[src/rtl/gray_pkg.sv]
// Shared types and helpers for the RGB frame fetch and gray conversion path.
package gray_pkg;

  typedef enum logic [2:0] {
    IDLE,
    RD_R,
    RD_G,
    RD_B,
    CAP,
    PRESENT,
    FIN
  } fetch_state_t;

  // Pixels per colour plane; also the spacing between plane base addresses.
  function automatic int npix(input int row, input int col);
    return row * col;
  endfunction

endpackage

[src/rtl/rgb_plane_fetch_ctrl.sv]
// Walks a planar R/G/B frame buffer through one shared byte memory and
// presents each assembled pixel to the gray converter over valid/ready.
module rgb_plane_fetch_ctrl
  import gray_pkg::*;
#(
  parameter int ROW = 1153,
  parameter int COL = 2048,
  localparam int NPIX = npix(ROW, COL),
  localparam int PIX_W = $clog2(NPIX),
  localparam int ADDR_W = $clog2(3 * NPIX)
) (
  input  logic              clk,
  input  logic              rst,
  input  logic              start,
  output logic              mem_rd,
  output logic [ADDR_W-1:0] mem_addr,
  input  logic [7:0]        mem_rdata,
  output logic              pix_valid,
  input  logic              pix_ready,
  output logic [7:0]        pix_red,
  output logic [7:0]        pix_green,
  output logic [7:0]        pix_blue,
  output logic [PIX_W-1:0]  pix_index,
  output logic              pix_last,
  output logic              busy,
  output logic              done
);

  localparam logic [ADDR_W-1:0] OFF_G    = ADDR_W'(NPIX);
  localparam logic [ADDR_W-1:0] OFF_B    = ADDR_W'(2 * NPIX);
  localparam logic [PIX_W-1:0]  LAST_IDX = PIX_W'(NPIX - 1);

  fetch_state_t state;
  logic [PIX_W-1:0]  idx;
  logic [ADDR_W-1:0] idx_ext;

  // Plane offsets are constant adds on the zero-extended index.
  assign idx_ext   = ADDR_W'(idx);
  assign pix_index = idx;

  always_ff @(posedge clk or posedge rst) begin
    if (rst) begin
      state     <= IDLE;
      idx       <= '0;
      mem_rd    <= 1'b0;
      mem_addr  <= '0;
      pix_valid <= 1'b0;
      pix_red   <= 8'd0;
      pix_green <= 8'd0;
      pix_blue  <= 8'd0;
      pix_last  <= 1'b0;
      busy      <= 1'b0;
      done      <= 1'b0;
    end else begin
      done <= 1'b0;
      case (state)
        IDLE: begin
          if (start) begin
            idx      <= '0;
            mem_rd   <= 1'b1;
            mem_addr <= '0;
            busy     <= 1'b1;
            state    <= RD_R;
          end
        end
        RD_R: begin
          mem_addr <= idx_ext + OFF_G;
          state    <= RD_G;
        end
        RD_G: begin
          // Data for the read issued last cycle arrives now.
          pix_red  <= mem_rdata;
          mem_addr <= idx_ext + OFF_B;
          state    <= RD_B;
        end
        RD_B: begin
          pix_green <= mem_rdata;
          mem_rd    <= 1'b0;
          mem_addr  <= '0;
          state     <= CAP;
        end
        CAP: begin
          pix_blue  <= mem_rdata;
          pix_valid <= 1'b1;
          pix_last  <= (idx == LAST_IDX);
          state     <= PRESENT;
        end
        PRESENT: begin
          if (pix_ready) begin
            pix_valid <= 1'b0;
            pix_last  <= 1'b0;
            if (pix_last) begin
              done  <= 1'b1;
              state <= FIN;
            end else begin
              idx      <= idx + PIX_W'(1);
              mem_rd   <= 1'b1;
              mem_addr <= idx_ext + ADDR_W'(1);
              state    <= RD_R;
            end
          end
        end
        FIN: begin
          busy  <= 1'b0;
          state <= IDLE;
        end
        default: begin
          state <= IDLE;
        end
      endcase
    end
  end

  a_rd_valid_excl: assert property (@(posedge clk) disable iff (rst)
    !(pix_valid && mem_rd));

  a_done_after_last: assert property (@(posedge clk) disable iff (rst)
    done |-> ($past(state) == PRESENT && $past(pix_last)));

  a_idx_in_range: assert property (@(posedge clk) disable iff (rst)
    32'(idx) < NPIX);

endmodule

[config.mk]
export PLATFORM = ihp-sg13g2
export DESIGN_NAME = rgb_plane_fetch_ctrl
export DESIGN_NICKNAME = d
export VERILOG_FILES = /design/src/rtl/gray_pkg.sv /design/src/rtl/rgb_plane_fetch_ctrl.sv
export SDC_FILE = /design/constraint.sdc
export NUM_CORES = 1
export LEC_CHECK = 0
export BUFFER_PORTS_ARGS = -buffer_cell sg13g2_buf_2
export CORE_AREA = 18 18 168 156
export DETAILED_ROUTE_END_ITERATION = 8
export DIE_AREA = 0 0 186 174
export PLACE_DENSITY = 0.65
export SLEW_MARGIN = 0
export SYNTH_ARGS = -nofsm -noshare
export SYNTH_HDL_FRONTEND = slang
export SYNTH_SLANG_ARGS = --single-unit
[constraint.sdc]
create_clock -name clk -period 2.67 [get_ports clk]
set_input_delay 0.534 -clock clk [delete_from_list [all_inputs] [get_ports clk]]
set_output_delay 0.534 -clock clk [all_outputs]
set_load 0.02 [all_outputs]
======== Word-level counts from Yosys, hierarchy flattened ========
Cells that the tools add are included.
storage, ports and cells
  flip-flop bits (word level) ............. 77
  output and inout bits ................... 74
  word-level logic and storage cells ...... 60
operators by class
  add/sub/neg operators ................... 4
  eq/ne operators ......................... 10
  mux-type cells .......................... 23
  reductions and logical operators ........ 12
operators by type and width
  kind                                             number
  case mux 23 bit (5 select lines)                 1
  2-to-1 mux 23 bit                                3
  2-to-1 mux 22 bit                                3
  case mux 22 bit (2 select lines)                 1
  adder 22 x 1 -> 23 bit (second input constant)   1
  adder 22 x 22 -> 23 bit (second input constant)  1
  adder 22 x 23 -> 23 bit (second input constant)  1
  adder 22 x 1 -> 22 bit (second input constant)   1
  == test 22 bit (second input constant)           1
  case mux 3 bit (6 select lines)                  1
  AND reduction 4 bit                              3
  == test 3 bit (second input constant)            3
  2-to-1 mux 3 bit                                 3
  2-to-1 mux 1 bit                                 7
  == test 3 x 2 -> 1 bit (second input constant)   2
  inequality test 2 bit (second input constant)    3
  case mux 1 bit (2 select lines)                  3
  AND reduction 2 bit                              3
  nonzero test 2 bit                               3
  nonzero test 5 bit                               1
  == test 3 x 1 -> 1 bit (second input constant)   1
  zero test 3 bit                                  1
  case mux 1 bit (3 select lines)                  1
  nonzero test 3 bit                               1

======== Logic depth before layout (Yosys ltp) ========
Gate-level depths: netlist of the first run.
  word-level depth ........................ 4
  depth in mapped cells ................... 8

======== Least setup slack after synthesis of the first run ========
Ideal clock, no wire load.
  path type ............................... register to register
  start point ............................. register idx[15], in the netlist pix_index[15]
  end point ............................... register mem_addr[18]
  data arrival time ....................... 1.226 ns
  setup slack ............................. 1.314 ns
  stages on the path, launching flop included .. 8
  buffers on the path ..................... 2
  clock period less this slack ............ 1.356 ns
  cell sequence ........................... dfrbpq_1 buf_2 nand4_1 buf_8 nor3_1 mux2_1 nor4_1 a22oi_1
on the way
  word-level cells in the longest chain between the ends .. 4
  elaborated cells on any way between the ends .. 6
  those cells by class .................... 3 x add/sub; 3 x mux
ends and longest elaborated chain
  what                                  RTL line                    source
  from (decl)                           rgb_plane_fetch_ctrl.sv:34  logic [PIX_W-1:0] idx;
  from (signal assigned)                rgb_plane_fetch_ctrl.sv:96  idx <= idx + PIX_W'(1);
  adder 22 x 1 -> 23 bit                rgb_plane_fetch_ctrl.sv:98  mem_addr <= idx_ext + ADDR_W'(1);
  2-to-1 mux 23 bit                     rgb_plane_fetch_ctrl.sv:92  if (pix_last) begin
  2-to-1 mux 23 bit                     rgb_plane_fetch_ctrl.sv:89  if (pix_ready) begin
  case mux 23 bit (5 select lines) (*)  rgb_plane_fetch_ctrl.sv:56  case (state)
  to (signal assigned)                  rgb_plane_fetch_ctrl.sv:67  mem_addr <= idx_ext + OFF_G;
  to (signal assigned)                  rgb_plane_fetch_ctrl.sv:73  mem_addr <= idx_ext + OFF_B;
  to (signal assigned)                  rgb_plane_fetch_ctrl.sv:98
  to (decl)                             rgb_plane_fetch_ctrl.sv:16  output logic [ADDR_W-1:0] mem_addr,
Every way passes the cells marked *; elsewhere a longest branch is shown, timed or not. The select of a mux whose other input is x is not followed.
A chain may end at the register's enable or synchronous reset.

======== Worst setup path in the final report of the first run ========
  start point ............................. register idx[14], in the netlist pix_index[14]
  end point ............................... register mem_addr[18]
Same word-level chain as after synthesis.

==> results.md, run 1 <==
- Setup_tns: 0 ns
- GP Congestion: 0.4694
- WL Metal4: 577 um
- WL Metal2: 9.122 mm
- TritonCTS Sinks: 77
- Die Span Y: 174 um
- First-pass DRT Iterations: 4
- Hold Buf Count CTS: 0
- FF-to-FF path depth: 5
- Nets: 607
- Gr usage total: 0.07265
- Pre-CTS WS: 0.9360 ns
- Cell accounting for the most synthesized area: dfrbpq_1
- Vias per inst: 6.706
- WS Path Type: register to register
- First-pass GRT wire length: 27.04 mm
- Site Rows: 36
- Synth area leaders: dfrbpq_1 (48%), mux2_1 (8.0%), o21ai_1 (7.6%)
- Number of global-route vias before repair: 3987
- WL/cell: 29.52 um
- Static leakage: 0.7451 uW
- TritonCTS buffer count: 17
- CP Launch Type: register
- Post-DP HPWL: 13.44 mm
- CP Launch Point: pix_index[14]
- I/O pin cnt: 86
- Clock Latency Late Sink: 0.30 ns
- Critical Path AT: 1.94 ns
- Initial Util: 0.3891
- Pin count of the biggest net entering global routing: 17
- Depth of the CTS H-tree: 4
- Final Hold Violating Endpoints: 0
- N_diodes: 0
- Clock Skew: 0.005392 ns
- Die Width: 186 um
- Grt total ovfl: 0
- Clock slew seen by the registers of the worst setup and hold paths: 0.03 ns
- PwrDens: 490.3 nW/um2
- Layout cell share with drive strength beyond 1: 0.1829
- RR Startpoint: pix_index[14]
- Synthesized area: 7929 um2
- Capturing point of the worst reg2reg path: mem_addr[18]
- Yosys top cell area share: 0.4758
- Final Max Tran Viols: 0
- PortBufs: 85
- Max Fclk: 563.0 MHz
- Post-synth cell types: 34
- Failing checks: max-fanout violations
- Die area: 32360 um2
- Post-route ant nets: 0
- 1st-iter DRT viols: 271
- Post-CTS Resized: 0
- Initial antenna violation count: 0
- Worst setup path endpoint: mem_addr[18]
- RSZ-0062 raised after global routing: false
- Max Cap Viol: 0
- Tap Cells: 0
- Synth warnings: 1
- CORE AREA: 20380 um2
- # setup viols final: 0
- CTS tree: built
- Max-fanout violation count: 1
- P&R area growth vs syn: 17.28%
- Flip-flop and latch count after synthesis: 77
- Final worst setup slack: 0.8939 ns
- Max Root-Sink Buffers: 2
- CTS Root Cell: buf_8
- Post CTS Setup Buffer Count: 0
- Crit share post-route: 0.6652
- Critical Path Sink Type: register
- Register area share after synthesis: 0.4758
- VDD IR max: 6259 uV
- Worst-Margin Slew: 0.4752 ns
- Hold Crit Class: register to register
- Syn nets: 502
- R2r setup slk: 0.89 ns
- Hold slack: 0.2784 ns
- Number of remaining DRC errors: 0
- Outcome: finished, violations left
- Metal3 routed wirelength: 7.893 mm
- Vias: 3997
- CP Max Fanout: 8
- Period minus WS final: 1.776 ns
- FILL cells: 1228
- Max-slew headroom: 0.8105
- CP required: 2.83 ns
- Syn Area/Cell: 16.18 um2
- Mapped Cells: 490
- Total Routed Length: 17.59 mm
-- through the flow --
step / std cells / total power [uW] / utilization / instance area (um2)
after CTS: 596 / 4590 / 0.4563 / 9299
after global placement: 576 / 3280 / 0.4187 / 8533
final: 596 / 4560 / 0.4563 / 9299
after global routing: 596 / 4750 / 0.4563 / 9299
after floorplan: 490 / 2889 / - / 7929
after detailed placement: 576 / 3295 / 0.4187 / 8533
-- sequential cells by signal, summed over array words and instances (netlist names), 3 cells and up --
| name | count |
|---|---|
| mem_addr | 23 |
| state | 3 |
| pix_green | 8 |
| pix_blue | 8 |
| pix_red | 8 |
| pix_index | 22 |
-- critical path, cell delays in order (launching register included) --
cell and delay (ns):
dfrbpq_1 0.29, nand4_1 0.41, nor3_1 0.42, mux2_1 0.24, nor4_1 0.19, a22oi_1 0.09
-- worst min-delay path by stage --
stage	start	to	slack, ns	depth (start not counted)
after floorplan	mem_addr[8]	mem_addr[8]	0.32	2
after global placement	mem_addr[10]	mem_addr[10]	0.27	2
after detailed placement	mem_addr[12]	mem_addr[12]	0.28	2
after CTS	mem_addr[12]	mem_addr[12]	0.28	2
after global routing	mem_addr[12]	mem_addr[12]	0.30	2
final	mem_addr[12]	mem_addr[12]	0.28	2
-- cell usage in the layout (no fill, tap or decap), types with 13 or more instances in the layout --
cell type / n
nand2_1: 45
mux2_1: 35
buf_16: 16
dfrbpq_1: 77
a21oi_1: 30
buf_2: 86
nor2_1: 31
nor4_1: 14
buf_1: 46
nand4_1: 16
o21ai_1: 66
nand3_1: 17
nor3_1: 13
inv_1: 29
a22oi_1: 13
-- cells by family (layout without fill, tap and decap cells) --
family	Yosys count	after routing	synth area share
muxes	35	35	0.08010
and+or+nand+nor	175	175	0.1975
DFF	77	77	0.4758
buffers and inverters	73	179	0.08307
xor gates and xnor gates	4	4	0.007323
AOI/OAI and AO/OA	126	126	0.1562
-- power breakdown --
group / switching (uW) / internal (uW)
Sequential: 106 / 1970
Clock: 378 / 899
Combinational: 730 / 478
-- per-layer routing --
layer | global-route usage | vias up | part of all wire
Metal3 | 0.1154 | 116 | 0.45
Metal2 | 0.1794 | 1893 | 0.52
Metal5 | 0 | - | 0
Metal4 | 0.001889 | 0 | 0.033
Metal1 | - | 1988 | -
-- cell usage after synthesis --
cell      instances
nor3_2            2
nand3_1          17
a221oi_1          6
or2_1             5
inv_1            26
nor2_2            2
a21oi_1          30
buf_16            1
nand3b_1          5
nor4_1           14
buf_1            19
a21o_1           11
buf_2            16
or4_1             1
nor2b_1           3
nor2_1           31
a22oi_1          13
or3_1             2
nand2_1          45
nor3_1           13
dfrbpq_1         77
and4_1            1
nor2b_2           1
buf_4             6
xor2_1            1
buf_8             4
o21ai_1          66
nand2b_1         10
mux2_1           35
and2_1            6
nand4_1          16
and3_1            1
inv_2             1
xnor2_1           3
-- cell type report --
type                    instances  area [um2]  share of cell area
multi-input cells             340        3498              0.3762
flip-flops and latches         77        3772              0.4057
repair buffers                132        1114              0.1198
clock buffers                  17       749.3             0.08059
inverters                      27       148.8             0.01600
clock inverters                 3       16.33            0.001756
No activity file was read; power rests on OpenSTA's default activity.
==> inputs of run 2 (changes only) <==
==> constraint.sdc (replaced) <==
create_clock -name clk -period 1.8 [get_ports clk]
set_input_delay 0.36 -clock clk [delete_from_list [all_inputs] [get_ports clk]]
set_output_delay 0.36 -clock clk [all_outputs]
set_load 0.02 [all_outputs]
==> run 2 against run 1 <==
Compared with the run above: the run still ends with max-fanout violations unresolved; non-clock buffer count increased by 19; clock-buffer cell count unchanged; register-to-register slack got worse by 0.64 ns; power increased by 50%.
==> results.md, run 2 (synthesis results as in run 1) <==
- Outcome: finished, violations left
- Failing checks: max-fanout violations
- Clock Skew: 0.005918 ns
- WS Path Type: register to register
- Depth of the CTS H-tree: 4
- 1st-iter DRT viols: 223
- TritonCTS buffer count: 17
- Tap Cells: 0
- Post-DP HPWL: 14.02 mm
- Max Fclk: 648.0 MHz
- Final instance area: 9464 um2
- RR Startpoint: pix_index[16]
- Max Root-Sink Buffers: 2
- Post CTS Setup Buffer Count: 0
- Placed cell area: 8698 um2
- Hold Crit Class: input port to register
- CP Launch Type: register
- Cells after DPL: 595
- Crit share post-route: 0.8573
- CORE AREA: 20380 um2
- Grt total ovfl: 0
- Cell family with the largest share of critical-path delay: simple AND/OR/NAND/NOR gates
- Final Hold Violating Endpoints: 0
- Post-CTS Resized: 0
- Hold slack: 0.2774 ns
- Number of remaining DRC errors: 0
- PwrDens: 720.7 nW/um2
- Die Width: 186 um
- First-pass GRT wire length: 27.98 mm
- Hold Buf Count CTS: 0
- CP Max Fanout: 6
- Pwr Total: 6821 uW
- TritonCTS Sinks: 77
- Hold path start: mem_rdata[2]
- Buf+Inv Stages, Crit Path: 0
- N_diodes: 0
- # setup viols final: 0
- Initial antenna violation count: 0
- Gr usage total: 0.07483
- RSZ-0062 raised after global routing: false
- Max Cap Viol: 0
- Nets: 626
- VDD IR max: 17870 uV
- Post-route ant nets: 0
- Largest Register: mem_addr
- CTS Root Cell: buf_8
- GP Congestion: 0.4759
- Clock Latency Late Sink: 0.29 ns
- I/O pin cnt: 86
- Hold depth: 2
- Vias: 3996
- P&R area growth vs syn: 19.36%
- Critical Path AT: 1.70 ns
- Most frequent cells in the layout: buf_2 (91), dfrbpq_1 (77), o21ai_1 (66), buf_1 (59), nand2_1 (45)
- Critical Path Slowest Stage Cell: nor3_1
- Site Rows: 36
- Layout cell share with drive strength beyond 1: 0.1886
- Pin count of the biggest net entering global routing: 17
- Max-slew headroom: 0.8255
- Worst-Margin Slew: 0.4375 ns
- FF-to-FF path depth: 5
- WL/cell: 29.20 um
- Initial Util: 0.3891
- Setup_tns: 0 ns
- CP required: 1.96 ns
- Vias per inst: 6.498
- Max FFs per register: 23
- Static leakage: 0.7371 uW
- Commonest non-fill, non-tap cell in the layout: buf_2
- Critical Path Sink Type: register
- First-pass DRT Iterations: 4
- Die Span Y: 174 um
- CTS tree: built
- Number of global-route vias before repair: 4067
- Non-Filler Instances: 615
- Worst path cell trace: nand4_1 > nor3_1 > mux2_1 > nor4_1 > a22oi_1
- Period minus WS final: 1.543 ns
- Slowest stage delay, CP: 0.41 ns
- Clock slew seen by the registers of the worst setup and hold paths: 0.03 ns
- Max-fanout violation count: 1
- Final Max Tran Viols: 0
- CP Launch Point: pix_index[16]
- PortBufs: 85
- Die area: 32360 um2
- CP Depth: 5
- Total Routed Length: 17.96 mm
-- run 2: stage by stage --
stage / utilization / setup slack [ns]
2_1_floorplan: - / 0.4435
3_3_place_gp: 0.4268 / 0.2825
3_5_place_dp: 0.4268 / 0.2896
4_1_cts: 0.4644 / 0.2678
5_1_grt: 0.4644 / 0.1262
6_report: 0.4644 / 0.2569
-- run 2: area by class of cell --
class	count	area, um2
clock buffers	17	749.3
inverters	27	150.6
flip-flops and latches	77	3772
multi-input cells	340	3498
fillers	1226	10920
repair buffers	151	1277
clock inverters	3	16.33
-- run 2: path summary, 6_finish.rpt --
check / to / slack (ns)
max: mem_addr[19] / 0.26
min: pix_red[2] / 0.28
max reg2reg: mem_addr[19] / 0.26
min reg2reg: mem_addr[6] / 0.28
max in group asynchronous: pix_red[2] / 0.98
min in group asynchronous: pix_index[11] / 0.35
-- run 2: power breakdown --
part           switching, uW  internal [uW]  total [uW]
logic                   1100            748        1840
registers                159           2920        3080
clock network            565           1330        1900
-- run 2: layer usage --
| metal | track usage | routed length (um) | vias up |
|---|---|---|---|
| Metal5 | 0 | 4 | - |
| Metal4 | 0 | 292 | 2 |
| Metal3 | 0.1218 | 8076 | 67 |
| Metal2 | 0.1830 | 9586 | 1891 |
| Metal1 | - | - | 2036 |
-- run 2: worst register-to-register path, stage delays in order (launching register included) --
cell      delay (ns)
dfrbpq_1        0.24
nand4_1         0.24
nor3_1          0.41
mux2_1          0.25
nor4_1          0.18
a22oi_1         0.10
==> inputs of run 3 (changes only) <==
--- a/config.mk
+++ b/config.mk
@@ -9,7 +9,7 @@
 export CORE_AREA = 18 18 168 156
 export DETAILED_ROUTE_END_ITERATION = 8
 export DIE_AREA = 0 0 186 174
-export PLACE_DENSITY = 0.65
+export PLACE_DENSITY = 0.58
 export SLEW_MARGIN = 0
 export SYNTH_ARGS = -nofsm -noshare
 export SYNTH_HDL_FRONTEND = slang
==> run 3 against run 2 <==
Compared with the run above: die area did not move; via count grew 1.1%; core utilization is 0.071 points higher; final area rose by 0.15%; final cell count up 0.16%; the flow still finishes with violations (max-fanout violations); hold slack worse by 0.0075 ns; clock skew grew 0.0020 ns; sequential share of layout area decreased by 0.061 points; non-clock buffer count grew 1; wire length up 3.9%.
==> results.md, run 3 (synthesis results as in run 1) <==
- P_int: 5000 uW
- Pin count of the biggest net entering global routing: 17
- TritonCTS buffer count: 17
- PortBufs: 85
- WL/cell: 30.29 um
- CTS Root Cell: buf_8
- Nets: 627
- Cell family with the largest share of critical-path delay: simple AND/OR/NAND/NOR gates
- Max Root-Sink Buffers: 2
- RSZ-0062 raised after global routing: false
- Final worst setup slack: 0.2552 ns
- Post-route ant nets: 0
- 1st-iter DRT viols: 232
- TritonCTS Sinks: 77
- Commonest non-fill, non-tap cell in the layout: buf_2
- Clock Skew: 0.007919 ns
- Slowest stage delay, CP: 0.43 ns
- Initial antenna violation count: 0
- Clock slew seen by the registers of the worst setup and hold paths: 0.03 ns
- Worst-Margin Slew: 0.4666 ns
- PwrDens: 721.5 nW/um2
- Hold Crit Class: input port to register
- Most frequent cells in the layout: buf_2 (91), dfrbpq_1 (77), o21ai_1 (66), buf_1 (59), nand2_1 (45)
- Cells after DPL: 596
- Initial Util: 0.3891
- Hold path start: mem_rdata[6]
- CP required: 1.96 ns
- Max FFs per register: 23
- GP Congestion: 0.4850
- Site Rows: 36
- Die Span Y: 174 um
- Gr usage total: 0.07697
- VDD IR max: 15630 uV
- Final Max Tran Viols: 0
- Layout cell share with drive strength beyond 1: 0.1899
- I/O pin cnt: 86
- CORE AREA: 20380 um2
- Sw Share: 0.2688
- Hold slack: 0.2699 ns
- CP Max Fanout: 6
- FILL cells: 1221
- CP Launch Point: pix_index[16]
- Vias: 4038
- Max-slew headroom: 0.8139
- Pre-CTS WS: 0.2713 ns
- RR Startpoint: pix_index[16]
- Number of remaining DRC errors: 0
- Number of global-route vias before repair: 4091
- Worst path cell trace: nand4_1 > nor3_1 > mux2_1 > nor4_1 > a22oi_1
- Buf+Inv Stages, Crit Path: 0
- Failing checks: max-fanout violations
- Vias per inst: 6.555
- Largest Register: mem_addr
- Hold Buf Count CTS: 0
- Net Sw Power: 1838 uW
- Setup_tns: 0 ns
- Sequential share of power: 0.450
- Max Fclk: 647.3 MHz
- Comb power frac: 0.270
- Crit share post-route: 0.8582
- Critical Path AT: 1.71 ns
- Max-fanout violation count: 1
- Clock network fraction of total power: 0.279
- Period minus WS final: 1.545 ns
- N_diodes: 0
- Depth of the CTS H-tree: 4
- Outcome: finished, violations left
- Post-CTS Resized: 0
- Die area: 32360 um2
- Static leakage: 0.7363 uW
- Total Routed Length: 18.66 mm
- Die Width: 186 um
- CP Launch Type: register
- Post CTS Setup Buffer Count: 0
- CTS tree: built
- Grt total ovfl: 0
- First-pass DRT Iterations: 4
- # setup viols final: 0
- First-pass GRT wire length: 28.42 mm
- P&R area growth vs syn: 19.54%
- Critical Path Sink Type: register
- WS Path Type: register to register
- Post-DP HPWL: 14.34 mm
- Tap Cells: 0
- Max Cap Viol: 0
- Final Hold Violating Endpoints: 0
- Final core utilization: 0.4651
- Non-Filler Instances: 616
- Critical Path Slowest Stage Cell: nor3_1
- Clock Latency Late Sink: 0.30 ns
[run 3: cell count changes in the layout (fill, tap and decap cells not counted), sizes merged]
cell and delta:
buf +1
[run 3: routing by layer]
layer / track usage / wire (um) / vias up / share of wire
Metal3: 0.1289 / 8608 / 82 / 0.46
Metal4: 0.0002699 / 301 / 0 / 0.016
Metal1: - / - / 2035 / -
Metal5: 0 / 0 / - / 0
Metal2: 0.1835 / 9751 / 1921 / 0.52
[run 3: worst paths after layout]
kind / endpoint / slack, ns / cells after the start
max in group asynchronous: mem_addr[5] / 0.91 / 4
max reg2reg: mem_addr[19] / 0.26 / 5
min: pix_green[6] / 0.27 / 2
min in group asynchronous: mem_addr[22] / 0.30 / 2
max: mem_addr[19] / 0.26 / 5
min reg2reg: mem_rd / 0.28 / 2
[run 3: final cells by class]
cell class | count | area (um2) | share of cell area
sequential | 77 | 3772 | 0.3980
multi-input combinational | 340 | 3498 | 0.3691
timing repair buffer | 152 | 1292 | 0.1363
clock buffer | 17 | 749.3 | 0.07906
inverter | 27 | 150.6 | 0.01589
clock inverter | 3 | 16.33 | 0.001723
[run 3: power by group through the flow]
stage                     Clock [uW]  Combinational (uW)  Sequential, uW
after floorplan                    0                1000            3280
after global placement             0                1850            3090
after detailed placement           0                1860            3100
after CTS                       1940                1870            3090
after global routing            2010                2030            3120
final                           1910                1850            3080
[run 3: stage by stage]
stage	power, uW	cell area [um2]
2_1_floorplan	4280	7931
3_3_place_gp	4940	8713
3_5_place_dp	4961	8713
4_1_cts	6901	9478
5_1_grt	7156	9478
6_report	6839	9478
